[config.mk]
export PLATFORM = asap7
export DESIGN_NAME = vga_sync_gen
export DESIGN_NICKNAME = d
export VERILOG_FILES = /design/src/rtl/vga_pkg.sv /design/src/rtl/vga_axis_counter.sv /design/src/rtl/vga_sync_gen.sv
export SDC_FILE = /design/constraint.sdc
export NUM_CORES = 1
export LEC_CHECK = 0
export BUFFER_PORTS_ARGS = -buffer_cell BUFx2_ASAP7_75t_R
export CAP_MARGIN = 20
export CORE_ASPECT_RATIO = 1.75
export CORE_UTILIZATION = 46
export CORNER = TC
export DETAILED_ROUTE_END_ITERATION = 8
export GPL_TIMING_DRIVEN = 0
export PLACE_DENSITY = 0.69
export SLEW_MARGIN = 0
export SYNTH_ARGS = -nofsm -noshare
export SYNTH_HDL_FRONTEND = slang
export SYNTH_SLANG_ARGS = --single-unit
[constraint.sdc]
# times in ps, capacitances in fF
create_clock -name clk -period 540 [get_ports clk]
set_clock_uncertainty 10 [all_clocks]
set_input_delay 54 -clock clk [delete_from_list [all_inputs] [get_ports clk]]
set_output_delay 54 -clock clk [all_outputs]
set_load 0.5 [all_outputs]
[src/rtl/vga_pkg.sv]
// -----------------------------------------------------------------------------
// vga_pkg
// Shared raster timing constants for the VGA blocks.
// Default mode: 640x480@60 from a 25 MHz pixel clock (one pixel per clk).
// Provides per-axis visible/front/sync/back lengths, totals, coordinate width
// and sync polarities (0 = active-low).
// -----------------------------------------------------------------------------
package vga_pkg;

    localparam int unsigned COORD_W   = 10;

    localparam int unsigned H_VISIBLE = 640;
    localparam int unsigned H_FRONT   = 16;
    localparam int unsigned H_SYNC    = 96;
    localparam int unsigned H_BACK    = 48;
    localparam int unsigned H_TOTAL   = H_VISIBLE + H_FRONT + H_SYNC + H_BACK;

    localparam int unsigned V_VISIBLE = 480;
    localparam int unsigned V_FRONT   = 10;
    localparam int unsigned V_SYNC    = 2;
    localparam int unsigned V_BACK    = 33;
    localparam int unsigned V_TOTAL   = V_VISIBLE + V_FRONT + V_SYNC + V_BACK;

    localparam bit HSYNC_POL = 1'b0;
    localparam bit VSYNC_POL = 1'b0;

endpackage

[src/rtl/vga_axis_counter.sv]
// -----------------------------------------------------------------------------
// vga_axis_counter
// One raster axis: a counter modulo VISIBLE+FRONT+SYNC+BACK plus the
// active/sync levels that belong to the counter's NEXT value, so the parent
// can register them and stay cycle-aligned with the count.
// Ports:
//   clk          in   pixel clock
//   reset        in   synchronous active-high; loads TOTAL-1
//   en           in   count enable (advance by one, wrapping at TOTAL-1)
//   count        out  current counter register
//   active_next  out  next count < VISIBLE (0 while reset)
//   sync_next    out  POL while next count is in the sync window, else !POL
//   wrap         out  counter is enabled and at TOTAL-1 (next value is 0)
// -----------------------------------------------------------------------------
module vga_axis_counter
    import vga_pkg::*;
#(
    parameter int unsigned VISIBLE = 640,
    parameter int unsigned FRONT   = 16,
    parameter int unsigned SYNC    = 96,
    parameter int unsigned BACK    = 48,
    parameter bit          POL     = 1'b0
) (
    input  logic               clk,
    input  logic               reset,
    input  logic               en,
    output logic [COORD_W-1:0] count,
    output logic               active_next,
    output logic               sync_next,
    output logic               wrap
);

    localparam int unsigned TOTAL      = VISIBLE + FRONT + SYNC + BACK;
    localparam int unsigned SYNC_START = VISIBLE + FRONT;
    localparam int unsigned SYNC_END   = SYNC_START + SYNC;
    localparam logic [COORD_W-1:0] LAST = COORD_W'(TOTAL - 1);

    if (TOTAL > (1 << COORD_W) || VISIBLE == 0 || TOTAL <= VISIBLE) begin : g_bad_params
        $error("vga_axis_counter: illegal timing, TOTAL=%0d must be in (VISIBLE, 2**COORD_W]", TOTAL);
    end

    logic [COORD_W-1:0] count_q;
    logic [COORD_W-1:0] count_d;
    logic [31:0]        count_ext;

    always_comb begin
        wrap = en && (count_q == LAST);
        if (reset) begin
            count_d = LAST;
        end else if (wrap) begin
            count_d = '0;
        end else if (en) begin
            count_d = count_q + COORD_W'(1);
        end else begin
            count_d = count_q;
        end
        // Widen once so the window compares work against the 32-bit bounds
        // (SYNC_END may equal 2**COORD_W when BACK is 0).
        count_ext   = 32'(count_d);
        active_next = !reset && (count_ext < VISIBLE);
        sync_next   = (!reset && count_ext >= SYNC_START && count_ext < SYNC_END) ? POL : !POL;
    end

    always_ff @(posedge clk) begin
        count_q <= count_d;
    end

    assign count = count_q;

endmodule

[src/rtl/vga_sync_gen.sv]
// -----------------------------------------------------------------------------
// vga_sync_gen
// Raster timing generator feeding the VGA renderer and the sync pins.
// Optional feature macro: VGA_SYNC_FRAME_CNT_EN adds an 8-bit frame counter.
// Ports:
//   clk          in   pixel clock, all logic on posedge
//   reset        in   synchronous, active-high
//   x_px         out  horizontal count 0..H_TOTAL-1 (valid in blanking)
//   y_px         out  vertical count 0..V_TOTAL-1 (valid in blanking)
//   activevideo  out  x_px<H_VISIBLE && y_px<V_VISIBLE
//   hsync        out  HSYNC_POL inside the horizontal sync window
//   vsync        out  VSYNC_POL inside the vertical sync window
//   line_start   out  high while x_px==0
//   frame_start  out  high while x_px==0 && y_px==0
//   frame_cnt    out  frames started since reset, mod 256 (macro only)
// Every output is a flop; the strobes/levels are loaded from the counters'
// next values so they line up with x_px/y_px with no skew.
// -----------------------------------------------------------------------------
module vga_sync_gen
    import vga_pkg::*;
#(
    parameter int unsigned H_VISIBLE = vga_pkg::H_VISIBLE,
    parameter int unsigned H_FRONT   = vga_pkg::H_FRONT,
    parameter int unsigned H_SYNC    = vga_pkg::H_SYNC,
    parameter int unsigned H_BACK    = vga_pkg::H_BACK,
    parameter int unsigned V_VISIBLE = vga_pkg::V_VISIBLE,
    parameter int unsigned V_FRONT   = vga_pkg::V_FRONT,
    parameter int unsigned V_SYNC    = vga_pkg::V_SYNC,
    parameter int unsigned V_BACK    = vga_pkg::V_BACK,
    parameter bit          HSYNC_POL = vga_pkg::HSYNC_POL,
    parameter bit          VSYNC_POL = vga_pkg::VSYNC_POL
) (
    input  logic               clk,
    input  logic               reset,
    output logic [COORD_W-1:0] x_px,
    output logic [COORD_W-1:0] y_px,
    output logic               activevideo,
    output logic               hsync,
    output logic               vsync,
    output logic               line_start,
    output logic               frame_start
`ifdef VGA_SYNC_FRAME_CNT_EN
    ,
    output logic [7:0]         frame_cnt
`endif
);

    logic               h_wrap, v_wrap;
    logic               h_active_next, v_active_next;
    logic               h_sync_next, v_sync_next;
    logic [COORD_W-1:0] h_count, v_count;

    vga_axis_counter #(
        .VISIBLE (H_VISIBLE),
        .FRONT   (H_FRONT),
        .SYNC    (H_SYNC),
        .BACK    (H_BACK),
        .POL     (HSYNC_POL)
    ) u_h_counter (
        .clk         (clk),
        .reset       (reset),
        .en          (1'b1),
        .count       (h_count),
        .active_next (h_active_next),
        .sync_next   (h_sync_next),
        .wrap        (h_wrap)
    );

    vga_axis_counter #(
        .VISIBLE (V_VISIBLE),
        .FRONT   (V_FRONT),
        .SYNC    (V_SYNC),
        .BACK    (V_BACK),
        .POL     (VSYNC_POL)
    ) u_v_counter (
        .clk         (clk),
        .reset       (reset),
        .en          (h_wrap),
        .count       (v_count),
        .active_next (v_active_next),
        .sync_next   (v_sync_next),
        .wrap        (v_wrap)
    );

    assign x_px = h_count;
    assign y_px = v_count;

    logic activevideo_q, activevideo_d;
    logic hsync_q,       hsync_d;
    logic vsync_q,       vsync_d;
    logic line_start_q,  line_start_d;
    logic frame_start_q, frame_start_d;

    always_comb begin
        activevideo_d = h_active_next && v_active_next;
        hsync_d       = h_sync_next;
        vsync_d       = v_sync_next;
        // h is always enabled, so h_wrap means the next x is 0; with v_wrap
        // as well the next (x,y) is (0,0).
        line_start_d  = !reset && h_wrap;
        frame_start_d = !reset && h_wrap && v_wrap;
    end

    always_ff @(posedge clk) begin
        activevideo_q <= activevideo_d;
        hsync_q       <= hsync_d;
        vsync_q       <= vsync_d;
        line_start_q  <= line_start_d;
        frame_start_q <= frame_start_d;
    end

    assign activevideo = activevideo_q;
    assign hsync       = hsync_q;
    assign vsync       = vsync_q;
    assign line_start  = line_start_q;
    assign frame_start = frame_start_q;

`ifdef VGA_SYNC_FRAME_CNT_EN
    logic [7:0] frame_cnt_q, frame_cnt_d;

    always_comb begin
        if (reset) begin
            frame_cnt_d = '0;
        end else if (frame_start_d) begin
            frame_cnt_d = frame_cnt_q + 8'd1;
        end else begin
            frame_cnt_d = frame_cnt_q;
        end
    end

    always_ff @(posedge clk) begin
        frame_cnt_q <= frame_cnt_d;
    end

    assign frame_cnt = frame_cnt_q;
`endif

endmodule

Word level (Yosys, flattened, before mapping)
Cells that the tools add are included.
{"block": "classes", "n_addsub": 2, "mul": 0, "n_div": 0, "magnitude_cmp": 6, "eq_ne": 2, "n_shift": 0, "muxes": 7, "bitwise_logic": 0, "n_reduce_logical": 11}
{"op": "two-way mux 10 bit", "count": 5}
{"op": "adder 10 x 1 -> 10 bit (second input constant)", "count": 2}
{"op": "equality test 10 bit (second input constant)", "count": 2}
{"op": "< comparator 10 bit (second input constant)", "count": 2}
{"op": "< comparator 10 x 9 -> 1 bit (second input constant)", "count": 2}
{"op": "greater-or-equal comparator 10 bit (second input constant)", "count": 1}
{"op": "greater-or-equal comparator 10 x 9 -> 1 bit (second input constant)", "count": 1}
{"op": "logical AND 1 bit", "count": 10}
{"op": "two-way mux 1 bit", "count": 2}
{"op": "zero test 1 bit", "count": 1}
{"block": "totals", "ff_bits": 25, "latchBits": 0, "ram_bits": 0, "rom_bits": 0, "word_cells": 35, "n_memories": 0}

Depth between registers and ports, before layout
Gate-level depths: netlist of the first run.
{"block": "logic_depth", "depth_word": 8, "mapped_depth": 8}

Cells and area by module
Synthesis of the first run repeated with hierarchy kept, for this count alone.
{"block": "hier_totals", "hier_cells": 153, "hier_area_um2": 18.823}
{"mod": "vga_axis_counter at u_h_counter", "n_inst": 1, "cells_each": 74, "area_per_inst_um2": 8.763, "seq_area_each_um2": 2.916}
{"mod": "vga_axis_counter at u_v_counter", "n_inst": 1, "cells_each": 64, "area_per_inst_um2": 8.004, "seq_area_each_um2": 2.916}
{"mod": "vga_sync_gen", "n_inst": 1, "cells_each": 15, "area_per_inst_um2": 2.056, "seq_area_each_um2": 1.458}

Worst setup path after synthesis of the first run
No wires, ideal clock.
{"block": "synth_path", "kind": "register -> register", "startpoint": "reg u_h_counter.count_q[0] (netlist: u_h_counter.count[0])", "endpoint": "reg vsync_q (netlist: vsync)", "arrival_ps": 347.3, "required_time_ps": 522.6, "setup_slack_ps": 175.3, "stages_incl_launch_ff": 8, "n_path_buf": 1, "period_less_slack_ps": 364.7, "cell_sequence": "DFFHQNx1 -> OR5x1 -> OR3x1 -> BUFx6f -> OA21x2 -> OR5x1 -> OR4x1 -> OR5x1"}
{"block": "synth_via", "elab_chain_cells": 8, "elab_cells_between_ends": 10, "cone_classes": "order compare: 2; eq/ne: 1; mux: 4; reduce/logical: 3"}
{"element": "from (decl)", "line_no": "vga_axis_counter.sv:42", "source": "logic [COORD_W-1:0] count_q;"}
{"element": "from (signal assigned)", "line_no": "vga_axis_counter.sv:65", "source": "count_q <= count_d;"}
{"element": "equality test 10 bit (*)", "line_no": "vga_axis_counter.sv:47", "source": "wrap = en && (count_q == LAST);"}
{"element": "two-way mux 10 bit or logical AND 1 bit (tied branches)", "line_no": "vga_axis_counter.sv:52, vga_axis_counter.sv:47"}
{"element": "two-way mux 10 bit (*)", "line_no": "vga_axis_counter.sv:50", "source": "end else if (wrap) begin"}
{"element": "two-way mux 10 bit (*)", "line_no": "vga_axis_counter.sv:48", "source": "if (reset) begin"}
{"element": "greater-or-equal comparator 10 x 9 -> 1 bit", "line_no": "vga_axis_counter.sv:61", "source": "sync_next = (!reset && count_ext >= SYNC_START && count_ext < SYNC_END) ? POL : !POL;"}
{"element": "logical AND 1 bit", "line_no": "vga_axis_counter.sv:61"}
{"element": "logical AND 1 bit (*)", "line_no": "vga_axis_counter.sv:61"}
{"element": "two-way mux 1 bit (*)", "line_no": "vga_axis_counter.sv:61"}
{"element": "net u_v_counter.sync_next", "line_no": "vga_axis_counter.sv:29", "source": "output logic sync_next,"}
{"element": "to (signal assigned)", "line_no": "vga_sync_gen.sv:107", "source": "vsync_q <= vsync_d;"}
{"element": "to (decl)", "line_no": "vga_sync_gen.sv:90", "source": "logic vsync_q, vsync_d;"}
Mark *: on every way through the listed nets, which the timed path passes. The rest lies on a longest branch.

Final worst setup path of the first run
Ends and elaborated chain as after synthesis.

==> results of run 1 <==
## area by class of cell
cell class                      instances  share of cell area
Sequential cell                        25               0.315
Inverter                               33              0.0625
Buffer                                  6              0.0227
Multi-Input combinational cell         88               0.414
Timing Repair Buffer                   25              0.0789
Clock buffer                            4              0.0284
Tap cell                               62              0.0782
## how the worst max path moves through the flow
stage / from / to / depth (start not counted)
finish: u_h_counter.count[0] / vsync / 7
global route: u_h_counter.count[0] / vsync / 7
CTS: u_h_counter.count[0] / vsync / 7
detailed placement: u_h_counter.count[0] / vsync / 7
global placement: u_h_counter.count[0] / vsync / 7
floorplan: u_h_counter.count[0] / vsync / 7
## sequential cells by signal (all words and copies together), names as in the netlist
name / count
u_h_counter.count: 10
u_v_counter.count: 10
activevideo: 1
frame_start: 1
hsync: 1
line_start: 1
vsync: 1
## placed cells by master, fill, tap and decap left out
cell type,n
AND3x1,1
AND4x1,4
XNOR2x2,7
DFFHQNx1,25
OR5x1,6
AND2x2,5
NOR3x1,5
AOI211x1,1
NAND2x1,8
OA21x2,4
BUFx24,1
INVx1,33
AOI221x1,1
BUFx3,1
OAI21x1,3
OR2x2,6
NOR2x1,5
BUFx2,32
OR4x1,7
AO21x1,9
BUFx6f,1
OR3x1,11
AO221x1,1
AOI21x1,1
NAND3x1,3
## layer usage
metal / vias to the layer above / wire length [µm] / GRT usage
M5: 0 / 19 / 0.0276
M6: 0 / 0 / 0
M1: 559 / - / -
M2: 747 / 111 / 0.111
M4: 27 / 20 / 0.0155
M7: - / 0 / 0
M3: 67 / 193 / 0.141
## cell families after synthesis
family	Yosys count	synth area share
compound gates	20	0.116
buf+inv	39	0.105
xor+xnor	7	0.0596
simple gates	61	0.332
flops	25	0.387
## through the flow
stage | instances | power (mW) | utilization
after floorplan | 152 | 0.117 | -
after global placement | 239 | 0.128 | 0.558
after detailed placement | 239 | 0.129 | 0.558
after CTS | 243 | 0.169 | 0.574
after global routing | 243 | 0.173 | 0.574
final | 243 | 0.168 | 0.574
## power breakdown
part	total (mW)	switching (mW)	internal [mW]
logic	0.0566	0.0294	0.0272
clock network	0.0421	0.0180	0.0241
registers	0.0696	0.00499	0.0646
==> summary.txt, run 1 <==
endpoint class of the critical path: flip-flop
1st-iter DRT viols: 47
fmax: 2.54 GHz
total number of vias: 1,400
Post-CTS Setup Inserts: 0
RSZ-0062 raised after global routing: no
Synth top area share: 0.387
Sink Count: 25
CTS tree: built
DR DRC count: 0
Hold Path Stages: 2
count of final setup violators: 0
largest cells by area after synthesis: DFFHQNx1 (39%), INVx1 (7.7%), XNOR2x2 (6.0%)
Critical Path AT: 435 ps
Starting Density: 0.468
Pwr Density: 7290 nW/µm²
crit share post-route: 0.729
CP dominant cell by count: OR5x1
worst-skew pair later-pin latency: 53 ps
Core Region: 40.2 µm²
Synth area leader: DFFHQNx1
R2R Path End: vsync
commonest register cell after synthesis: DFFHQNx1
Setup CP Type: flip-flop to flip-flop
H-tree levels: 1
slowest CP cell: DFFHQNx1
synth unique cells: 24
Hold WS: 17.1 ps
Cells after Synth: 152
DR vias/cell: 5.76
wirelength, routed: 345 µm
Sequential Area: 7.29 µm²
GR Util All Layers: 0.0618
Worst Hold Class: primary input to flip-flop
Max Cap Viol: 0
Max clock buf depth: 2
Mean Syn Cell Area: 0.124 µm²
post-synthesis instance area: 18.8 µm²
first-pass GRT wire length: 566 µm
Routed Antenna Nets: 0
CTS Hold Bufs: 0
PnR worst setup slack: 147 ps
CTS resizes: 0
most common cell in the netlist: INVx1
critical path peak fanout: 10
Top delay family on crit path: simple AND/OR/NAND/NOR gates
Die Y-Extent: 10.5 µm
reg2reg start: u_h_counter.count[0]
#FFs+latches synth: 25
Pleak: 20.7 nW
multi-input logic area: 9.56 µm²
Ports: 27
worst hold start: reset
Overflow after GRT: 0
post-DR wirelength/cell: 1.42 µm
Synthesis Warnings: 1
CP max stage delay: 74 ps
die width: 6.84 µm
pre-CTS WS: 154 ps
fin crit period: 393 ps
worst vdd rail ir drop: 3320 µV
reg2reg setup slack: 147 ps
post-route cell area: 23.1 µm²
antenna fix cells: 0
area of placed instances: 22.5 µm²
die area: 71.5 µm²
nets: 184
CTS root buf: BUFx2
top cells by count, synth: INVx1 (33), DFFHQNx1 (25), OR3x1 (11), AO21x1 (9), NAND2x1 (8)
Hold Fails Final Rpt: 0
RD Place Congestion: 0.498
CP required: 582 ps
Num CTS Buffers: 3
Seq/Total Area, Yosys: 0.387
vias in the first global route: 1,373
r2r worst-path depth: 7
DP HPWL: 271 µm
Max-slew headroom: 0.757
FILL cells: 239
clock-pin transition on the worst setup and hold timing paths: 48 ps
Async SR Flop Fraction: 0
share of cells above drive strength 1: 0.315
DRT Pass-1 Iters: 2
Hold Path Sink: u_h_counter.count[5]
P&R area growth vs syn: 22.8%
Buf+Inv Stages, Crit Path: 1
count of final max-slew check failures: 0
status: completed
number of cell rows: 31
port bufs: 25
CP Launch Type: flip-flop
syn nets: 154
measured slew at the worst slew-check pin: 77.9 ps
setup TNS: 0 ps
largest net degree at the start of global routing: 16
critical-path cell list: OR5x1 > OR3x1 > BUFx6f > OA21x2 > OR5x1 > OR4x1 > OR5x1
(Power assumes the default switching activity.)
==> run 2, diff against run 1 <==
--- a/config.mk
+++ b/config.mk
@@ -12,7 +12,7 @@
 export CORNER = TC
 export DETAILED_ROUTE_END_ITERATION = 8
 export GPL_TIMING_DRIVEN = 0
-export PLACE_DENSITY = 0.69
+export PLACE_DENSITY = 0.72
 export SLEW_MARGIN = 0
 export SYNTH_ARGS = -nofsm -noshare
 export SYNTH_HDL_FRONTEND = slang
==> constraint.sdc (replaced) <==
# times in ps, capacitances in fF
create_clock -name clk -period 360 [get_ports clk]
set_clock_uncertainty 10 [all_clocks]
set_input_delay 36 -clock clk [delete_from_list [all_inputs] [get_ports clk]]
set_output_delay 36 -clock clk [all_outputs]
set_load 0.5 [all_outputs]
==> summary.txt, run 2 (synthesis gave the netlist of run 1 again) <==
CP dominant cell by count: OR5x1
CP required: 408 ps (-173 ps)
count of final setup violators: 0 (unchanged)
worst vdd rail ir drop: 4320 µV (+30%)
reg2reg start: u_v_counter.count[1]
R2R Path End: vsync
clock-pin transition on the worst setup and hold timing paths: 47 ps (about the same)
Pwr Density: 10,900 nW/µm² (+49%)
CP Launch Type: flip-flop
Num CTS Buffers: 3 (unchanged)
Int Power: 177 µW (+53%)
post-DR wirelength/cell: 1.42 µm (+0.14%)
CTS Hold Bufs: 0 (unchanged)
Hold Fails Final Rpt: 0 (unchanged)
P&R area growth vs syn: 25.6%
Sink Count: 25 (unchanged)
fmax: 2.84 GHz (+12%)
Hold Path Stages: 2 (unchanged)
most frequent cells in the layout: INVx1 (33), BUFx2 (32), DFFHQNx1 (25), OR3x1 (11), AO21x1 (9)
DRT Pass-1 Iters: 3 (+1)
Setup CP Type: flip-flop to flip-flop
port bufs: 25 (unchanged)
first-pass GRT wire length: 560 µm (-1.1%)
crit share post-route: 0.980 (+0.251)
Core Region: 40.2 µm² (unchanged)
CTS tree: built
wirelength, routed: 354 µm (+2.6%)
largest net degree at the start of global routing: 16 (unchanged)
Max-slew headroom: 0.772 (+0.0157)
Reg power frac: 0.406 (-0.007)
CTS root buf: BUFx2
RD Place Congestion: 0.504 (+1.3%)
H-tree levels: 1 (unchanged)
Finished Layout Cells: 249 (+2.5%)
1st-iter DRT viols: 30 (-36%)
fin crit period: 353 ps (-40.8 ps)
Worst Hold Class: primary input to flip-flop
switching fraction of total power: 0.311 (-0.000723)
worst-skew pair later-pin latency: 52 ps (about the same)
Max clock buf depth: 2 (unchanged)
measured slew at the worst slew-check pin: 72.9 ps (-5.01 ps)
share of cells above drive strength 1: 0.337 (+0.0220)
die width: 6.84 µm (unchanged)
antenna fix cells: 0 (unchanged)
Die Y-Extent: 10.5 µm (unchanged)
r2r worst-path depth: 6 (-1)
DR vias/cell: 5.43 (-5.8%)
critical-path cell list: OR5x1 > OR4x1 > OA21x2 > OR5x1 > OR4x1 > OR5x1
Routed Antenna Nets: 0 (unchanged)
clock share of power: 0.246 (-0.004)
Ports: 27 (unchanged)
nets: 190 (+3.3%)
endpoint class of the critical path: flip-flop
commonest non-fill, non-tap cell in the layout: INVx1
Pleak: 21.7 nW (+4.6%)
critical path peak fanout: 5 (-5)
die area: 71.5 µm² (unchanged)
total number of vias: 1,352 (-3.4%)
PnR worst setup slack: 7.32 ps (-139 ps)
pre-CTS WS: -16.1 ps (-170 ps)
Overflow after GRT: 0 (unchanged)
count of final max-slew check failures: 0 (unchanged)
Hold Path Sink: u_h_counter.count[5]
GR Util All Layers: 0.0617 (-0.000155)
Critical Path AT: 401 ps (-34 ps)
Hold WS: 0.0868 ps (-17.0 ps)
CP max stage delay: 75 ps (about the same)
RSZ-0062 raised after global routing: no
reg2reg setup slack: 7 ps (-139 ps)
number of cell rows: 31 (unchanged)
DR DRC count: 0 (unchanged)
Psw: 79.9 µW (+52%)
Starting Density: 0.468 (unchanged)
DP HPWL: 273 µm (+0.70%)
Logic pwr share: 0.347 (+0.011)
FILL cells: 241 (+0.84%)
slowest CP cell: DFFHQNx1
worst hold start: reset
Post-Place Cells: 239 (unchanged)
status: completed
vias in the first global route: 1,289 (-6.1%)
Max Cap Viol: 0 (unchanged)
## run 2: power by group through the flow
stage	combinational, mW	clock, mW	sequential [mW]
2_1_floorplan	0.0689	0	0.107
3_3_place_gp	0.0836	0	0.108
3_5_place_dp	0.0846	0	0.108
4_1_cts	0.0865	0.0639	0.104
5_1_grt	0.0933	0.0658	0.105
6_report	0.0893	0.0633	0.104
## run 2: area by class of cell
cell class | instances | area [µm²] | area share
clock buffer | 4 | 0.656 | 0.0278
tap | 62 | 1.81 | 0.0765
multi-input combinational | 88 | 9.56 | 0.405
timing repair buffer | 31 | 2.35 | 0.0993
sequential | 25 | 7.29 | 0.308
inverter | 33 | 1.44 | 0.0611
buffer | 6 | 0.525 | 0.0222
## run 2: layer usage
layer / wire length [µm] / vias up / track usage
M1: - / 571 / -
M2: 122 / 714 / 0.120
M3: 198 / 51 / 0.136
M4: 22 / 16 / 0.0180
M5: 11 / 0 / 0.0224
M6: 0 / 0 / 0
M7: 0 / - / 0
## run 2: repair_timing
action / 4_1_cts / 5_1_grt
pin swaps: 2 / 2
setup buffers: 2 / 4
endpoints found under the setup margin: 2 / 1
resized for setup: 0 / 0
## run 2: through the flow
stage | total power [mW] | area, µm² | util | TNS, ps
floorplan | 0.176 | 18.8 | - | 0
CTS | 0.255 | 23.3 | 0.579 | 0
global route | 0.264 | 23.6 | 0.588 | 0
global placement | 0.192 | 22.5 | 0.558 | -18.2
finish | 0.257 | 23.6 | 0.588 | 0
detailed placement | 0.193 | 22.5 | 0.558 | -19.3
## run 2: worst max path at each step
stage	to	from
6_report	vsync	u_v_counter.count[1]
5_1_grt	vsync	u_h_counter.count[1]
4_1_cts	vsync	u_v_counter.count[1]
3_5_place_dp	vsync	u_h_counter.count[0]
3_3_place_gp	vsync	u_h_counter.count[0]
2_1_floorplan	vsync	u_h_counter.count[0]
## run 2: worst max-delay path: cells and delay by family, from the launching register on
family | cells | cell delay, ps
simple gates | 5 | 242
flops | 1 | 75
compound gates | 1 | 31
==> run 3, diff against run 2 <==
--- a/config.mk
+++ b/config.mk
@@ -5,6 +5,7 @@
 export SDC_FILE = /design/constraint.sdc
 export NUM_CORES = 1
 export LEC_CHECK = 0
+export ABC_AREA = 1
 export BUFFER_PORTS_ARGS = -buffer_cell BUFx2_ASAP7_75t_R
 export CAP_MARGIN = 20
 export CORE_ASPECT_RATIO = 1.75
@@ -12,7 +13,7 @@
 export CORNER = TC
 export DETAILED_ROUTE_END_ITERATION = 8
 export GPL_TIMING_DRIVEN = 0
-export PLACE_DENSITY = 0.72
+export PLACE_DENSITY = 0.71
 export SLEW_MARGIN = 0
 export SYNTH_ARGS = -nofsm -noshare
 export SYNTH_HDL_FRONTEND = slang
==> summary.txt, run 3 <==
1st-iter DRT viols: 13 (-57%)
Seq/Total Area, Yosys: 0.321 (-0.0666)
Synthesis Warnings: 1 (unchanged)
Core Region: 48.1 µm² (+20%)
clock share of power: 0.155 (-0.091)
H-tree levels: 1 (unchanged)
measured slew at the worst slew-check pin: 112 ps (+39.3 ps)
routed length on M2: 121 µm (-0.82%)
R2R Path End: vsync
critical path peak fanout: 10 (+5)
Max clock buf depth: 2 (unchanged)
Max Cap Viol: 0 (unchanged)
P&R area growth vs syn: 18.7%
total number of vias: 1,452 (+7.4%)
switching fraction of total power: 0.377 (+0.0663)
Num CTS Buffers: 3 (unchanged)
post-route cell area: 27.0 µm² (+14%)
Worst Hold Class: primary input to flip-flop
count of final max-slew check failures: 0 (unchanged)
count of final setup violators: 0 (unchanged)
Post-CTS Setup Inserts: 0 (-2)
Hold Fails Final Rpt: 0 (unchanged)
DRT Pass-1 Iters: 2 (-1)
worst-skew pair later-pin latency: 50 ps (-2 ps)
most common cell in the netlist: INVx1
Cells after Synth: 192 (+26%)
worst hold start: reset
die area: 82.6 µm² (+16%)
Hold WS: 7.06 ps (+6.98 ps)
Async SR Flop Fraction: 0 (unchanged)
Routed Antenna Nets: 0 (unchanged)
Die Y-Extent: 11.3 µm (+8.0%)
Synth top area share: 0.321 (-0.0666)
Int Power: 144 µW (-19%)
Mean Syn Cell Area: 0.118 µm² (-4.4%)
reg2reg start: u_h_counter.count[0]
post-DR wirelength/cell: 1.25 µm (-12%)
Overflow after GRT: 0 (unchanged)
multi-input logic area: 12.9 µm² (+35%)
GR Util All Layers: 0.0592 (-0.00243)
Psw: 87.0 µW (+8.9%)
first-pass GRT wire length: 609 µm (+8.8%)
setup TNS: 0 ps (unchanged)
vias in the first global route: 1,470 (+14%)
RSZ-0062 raised after global routing: no
DP HPWL: 308 µm (+13%)
status: completed
Pleak: 22.7 nW (+4.8%)
Logic pwr share: 0.393 (+0.046)
reg2reg setup slack: 20 ps (+12 ps)
CTS resizes: 0 (unchanged)
post-synthesis instance area: 22.7 µm² (+21%)
r2r worst-path depth: 11 (+5)
Hold Path Sink: line_start
commonest register cell after synthesis: DFFHQNx1
port bufs: 26 (+4.0%)
CP max stage delay: 73 ps (-2 ps)
CTS tree: built
Starting Density: 0.473 (+0.00477)
top cells by count, synth: INVx1 (38), NOR2x1 (30), DFFHQNx1 (25), NAND2x1 (20), OAI21x1 (12)
Hold Path Stages: 3 (+1)
Sequential Area: 7.29 µm² (unchanged)
Setup CP Type: flip-flop to flip-flop
worst vdd rail ir drop: 3790 µV (-12%)
area of placed instances: 26.6 µm² (+19%)
Sink Count: 25 (unchanged)
Max-slew headroom: 0.650 (-0.123)
endpoint class of the critical path: flip-flop
crit share post-route: 0.945 (-0.0345)
DR DRC count: 0 (unchanged)
Reg power frac: 0.451 (+0.045)
slowest CP cell: DFFHQNx1
wirelength, routed: 363 µm (+2.5%)
share of cells above drive strength 1: 0.291 (-0.0454)
clock-pin transition on the worst setup and hold timing paths: 42 ps (-5 ps)
commonest non-fill, non-tap cell in the layout: INVx1
FILL cells: 286 (+19%)
M3 WL: 208 µm (+5.1%)
largest net degree at the start of global routing: 14 (-2)
Critical Path AT: 369 ps (-32 ps)
syn nets: 194 (+26%)
RD Place Congestion: 0.505 (about the same)
number of cell rows: 34 (+9.7%)
fmax: 2.94 GHz (+3.6%)
antenna fix cells: 0 (unchanged)
Core Util, Final: 0.561 (-0.0266)
critical-path cell list: NOR2x2 > NAND2x2 > NOR2x2 > NAND2x2 > BUFx12f > NOR2x2 > XOR2x2 > NOR2x1 > NAND3x1 > INVx1 > NAND2x2
Pwr Density: 8550 nW/µm² (-21%)
M4 Wirelength: 17 µm (-23%)
largest cells by area after synthesis: DFFHQNx1 (32%), NOR2x1 (12%), NAND2x1 (7.7%)
most frequent cells in the layout: INVx1 (38), BUFx2 (33), NOR2x1 (30), DFFHQNx1 (25), NAND2x1 (20)
Synth area leader: DFFHQNx1
Tot Pwr: 231 µW (-10%)
die width: 7.31 µm (+7.0%)
Ports: 27 (unchanged)
synth unique cells: 23 (-4.2%)
CTS root buf: BUFx2
Worst Setup SP: u_h_counter.count[0]
CP required: 389 ps (-20 ps)
DR vias/cell: 4.99 (-8.1%)
#FFs+latches synth: 25 (unchanged)
CP Launch Type: flip-flop
fin crit period: 340 ps (-12.4 ps)
nets: 226 (+19%)
-- run 3: cell types whose count changed after synthesis, sizes merged, moves of 6 or more --
cell / delta
NAND2: +16
XNOR2: -7
NAND3: +7
NOR2: +30
OR5: -6
OR4: -7
OAI21: +9
OR3: -8
INV: +9
-- run 3: layout make-up --
class / instances / area share
multi-input cells: 120 / 0.479
well taps: 68 / 0.0735
flip-flops and latches: 25 / 0.270
inverters: 42 / 0.0703
repair buffers: 27 / 0.0730
plain buffers: 5 / 0.0227
clock buffers: 4 / 0.0108
-- run 3: how the worst max path moves through the flow --
stage          cells after the start  endpoint
4_1_cts                           11     vsync
3_3_place_gp                      11     vsync
6_report                          11     vsync
3_5_place_dp                      11     vsync
5_1_grt                           11     vsync
2_1_floorplan                     11     vsync
-- run 3: metrics by stage --
stage / setup slack, ps / std cells
floorplan: 40.1 / 192
global placement: 22.0 / 286
detailed placement: 22.3 / 286
CTS: 18.7 / 291
global route: 5.00 / 291
finish: 19.7 / 291
-- run 3: critical path, delay by kind of cell (launching register included) --
family,cells,cell delay (ps)
AND/OR/NAND/NOR,8,162
flip-flops,1,73
buffers and inverters,2,41
XOR/XNOR,1,39
-- run 3: cell families after synthesis --
kind of cell    share of synthesized area
simple gates                        0.415
flops                               0.321
compound gates                      0.126
buf+inv                             0.110
xor+xnor                           0.0282
-- run 3: repair_timing --
item | CTS | global route
hold endpoints to repair | 1 | 0
endpoints found under the setup margin | 0 | 0
hold buffers | 1 | 0
-- run 3: layer usage --
| metal | share of wire | GRT usage | vias to the layer above |
|---|---|---|---|
| M6 | 0 | 0 | 0 |
| M7 | 0 | 0 | - |
| M1 | - | - | 640 |
| M5 | 0.044 | 0.0219 | 0 |
| M3 | 0.57 | 0.140 | 46 |
| M2 | 0.33 | 0.106 | 747 |
| M4 | 0.047 | 0.0147 | 19 |
-- run 3: power groups by stage --
stage | clock [mW] | sequential [mW] | combinational (mW)
final | 0.0358 | 0.104 | 0.0908
after global routing | 0.0386 | 0.105 | 0.0962
after CTS | 0.0366 | 0.104 | 0.0919
after detailed placement | 0 | 0.108 | 0.0914
after floorplan | 0 | 0.107 | 0.0753
after global placement | 0 | 0.108 | 0.0910
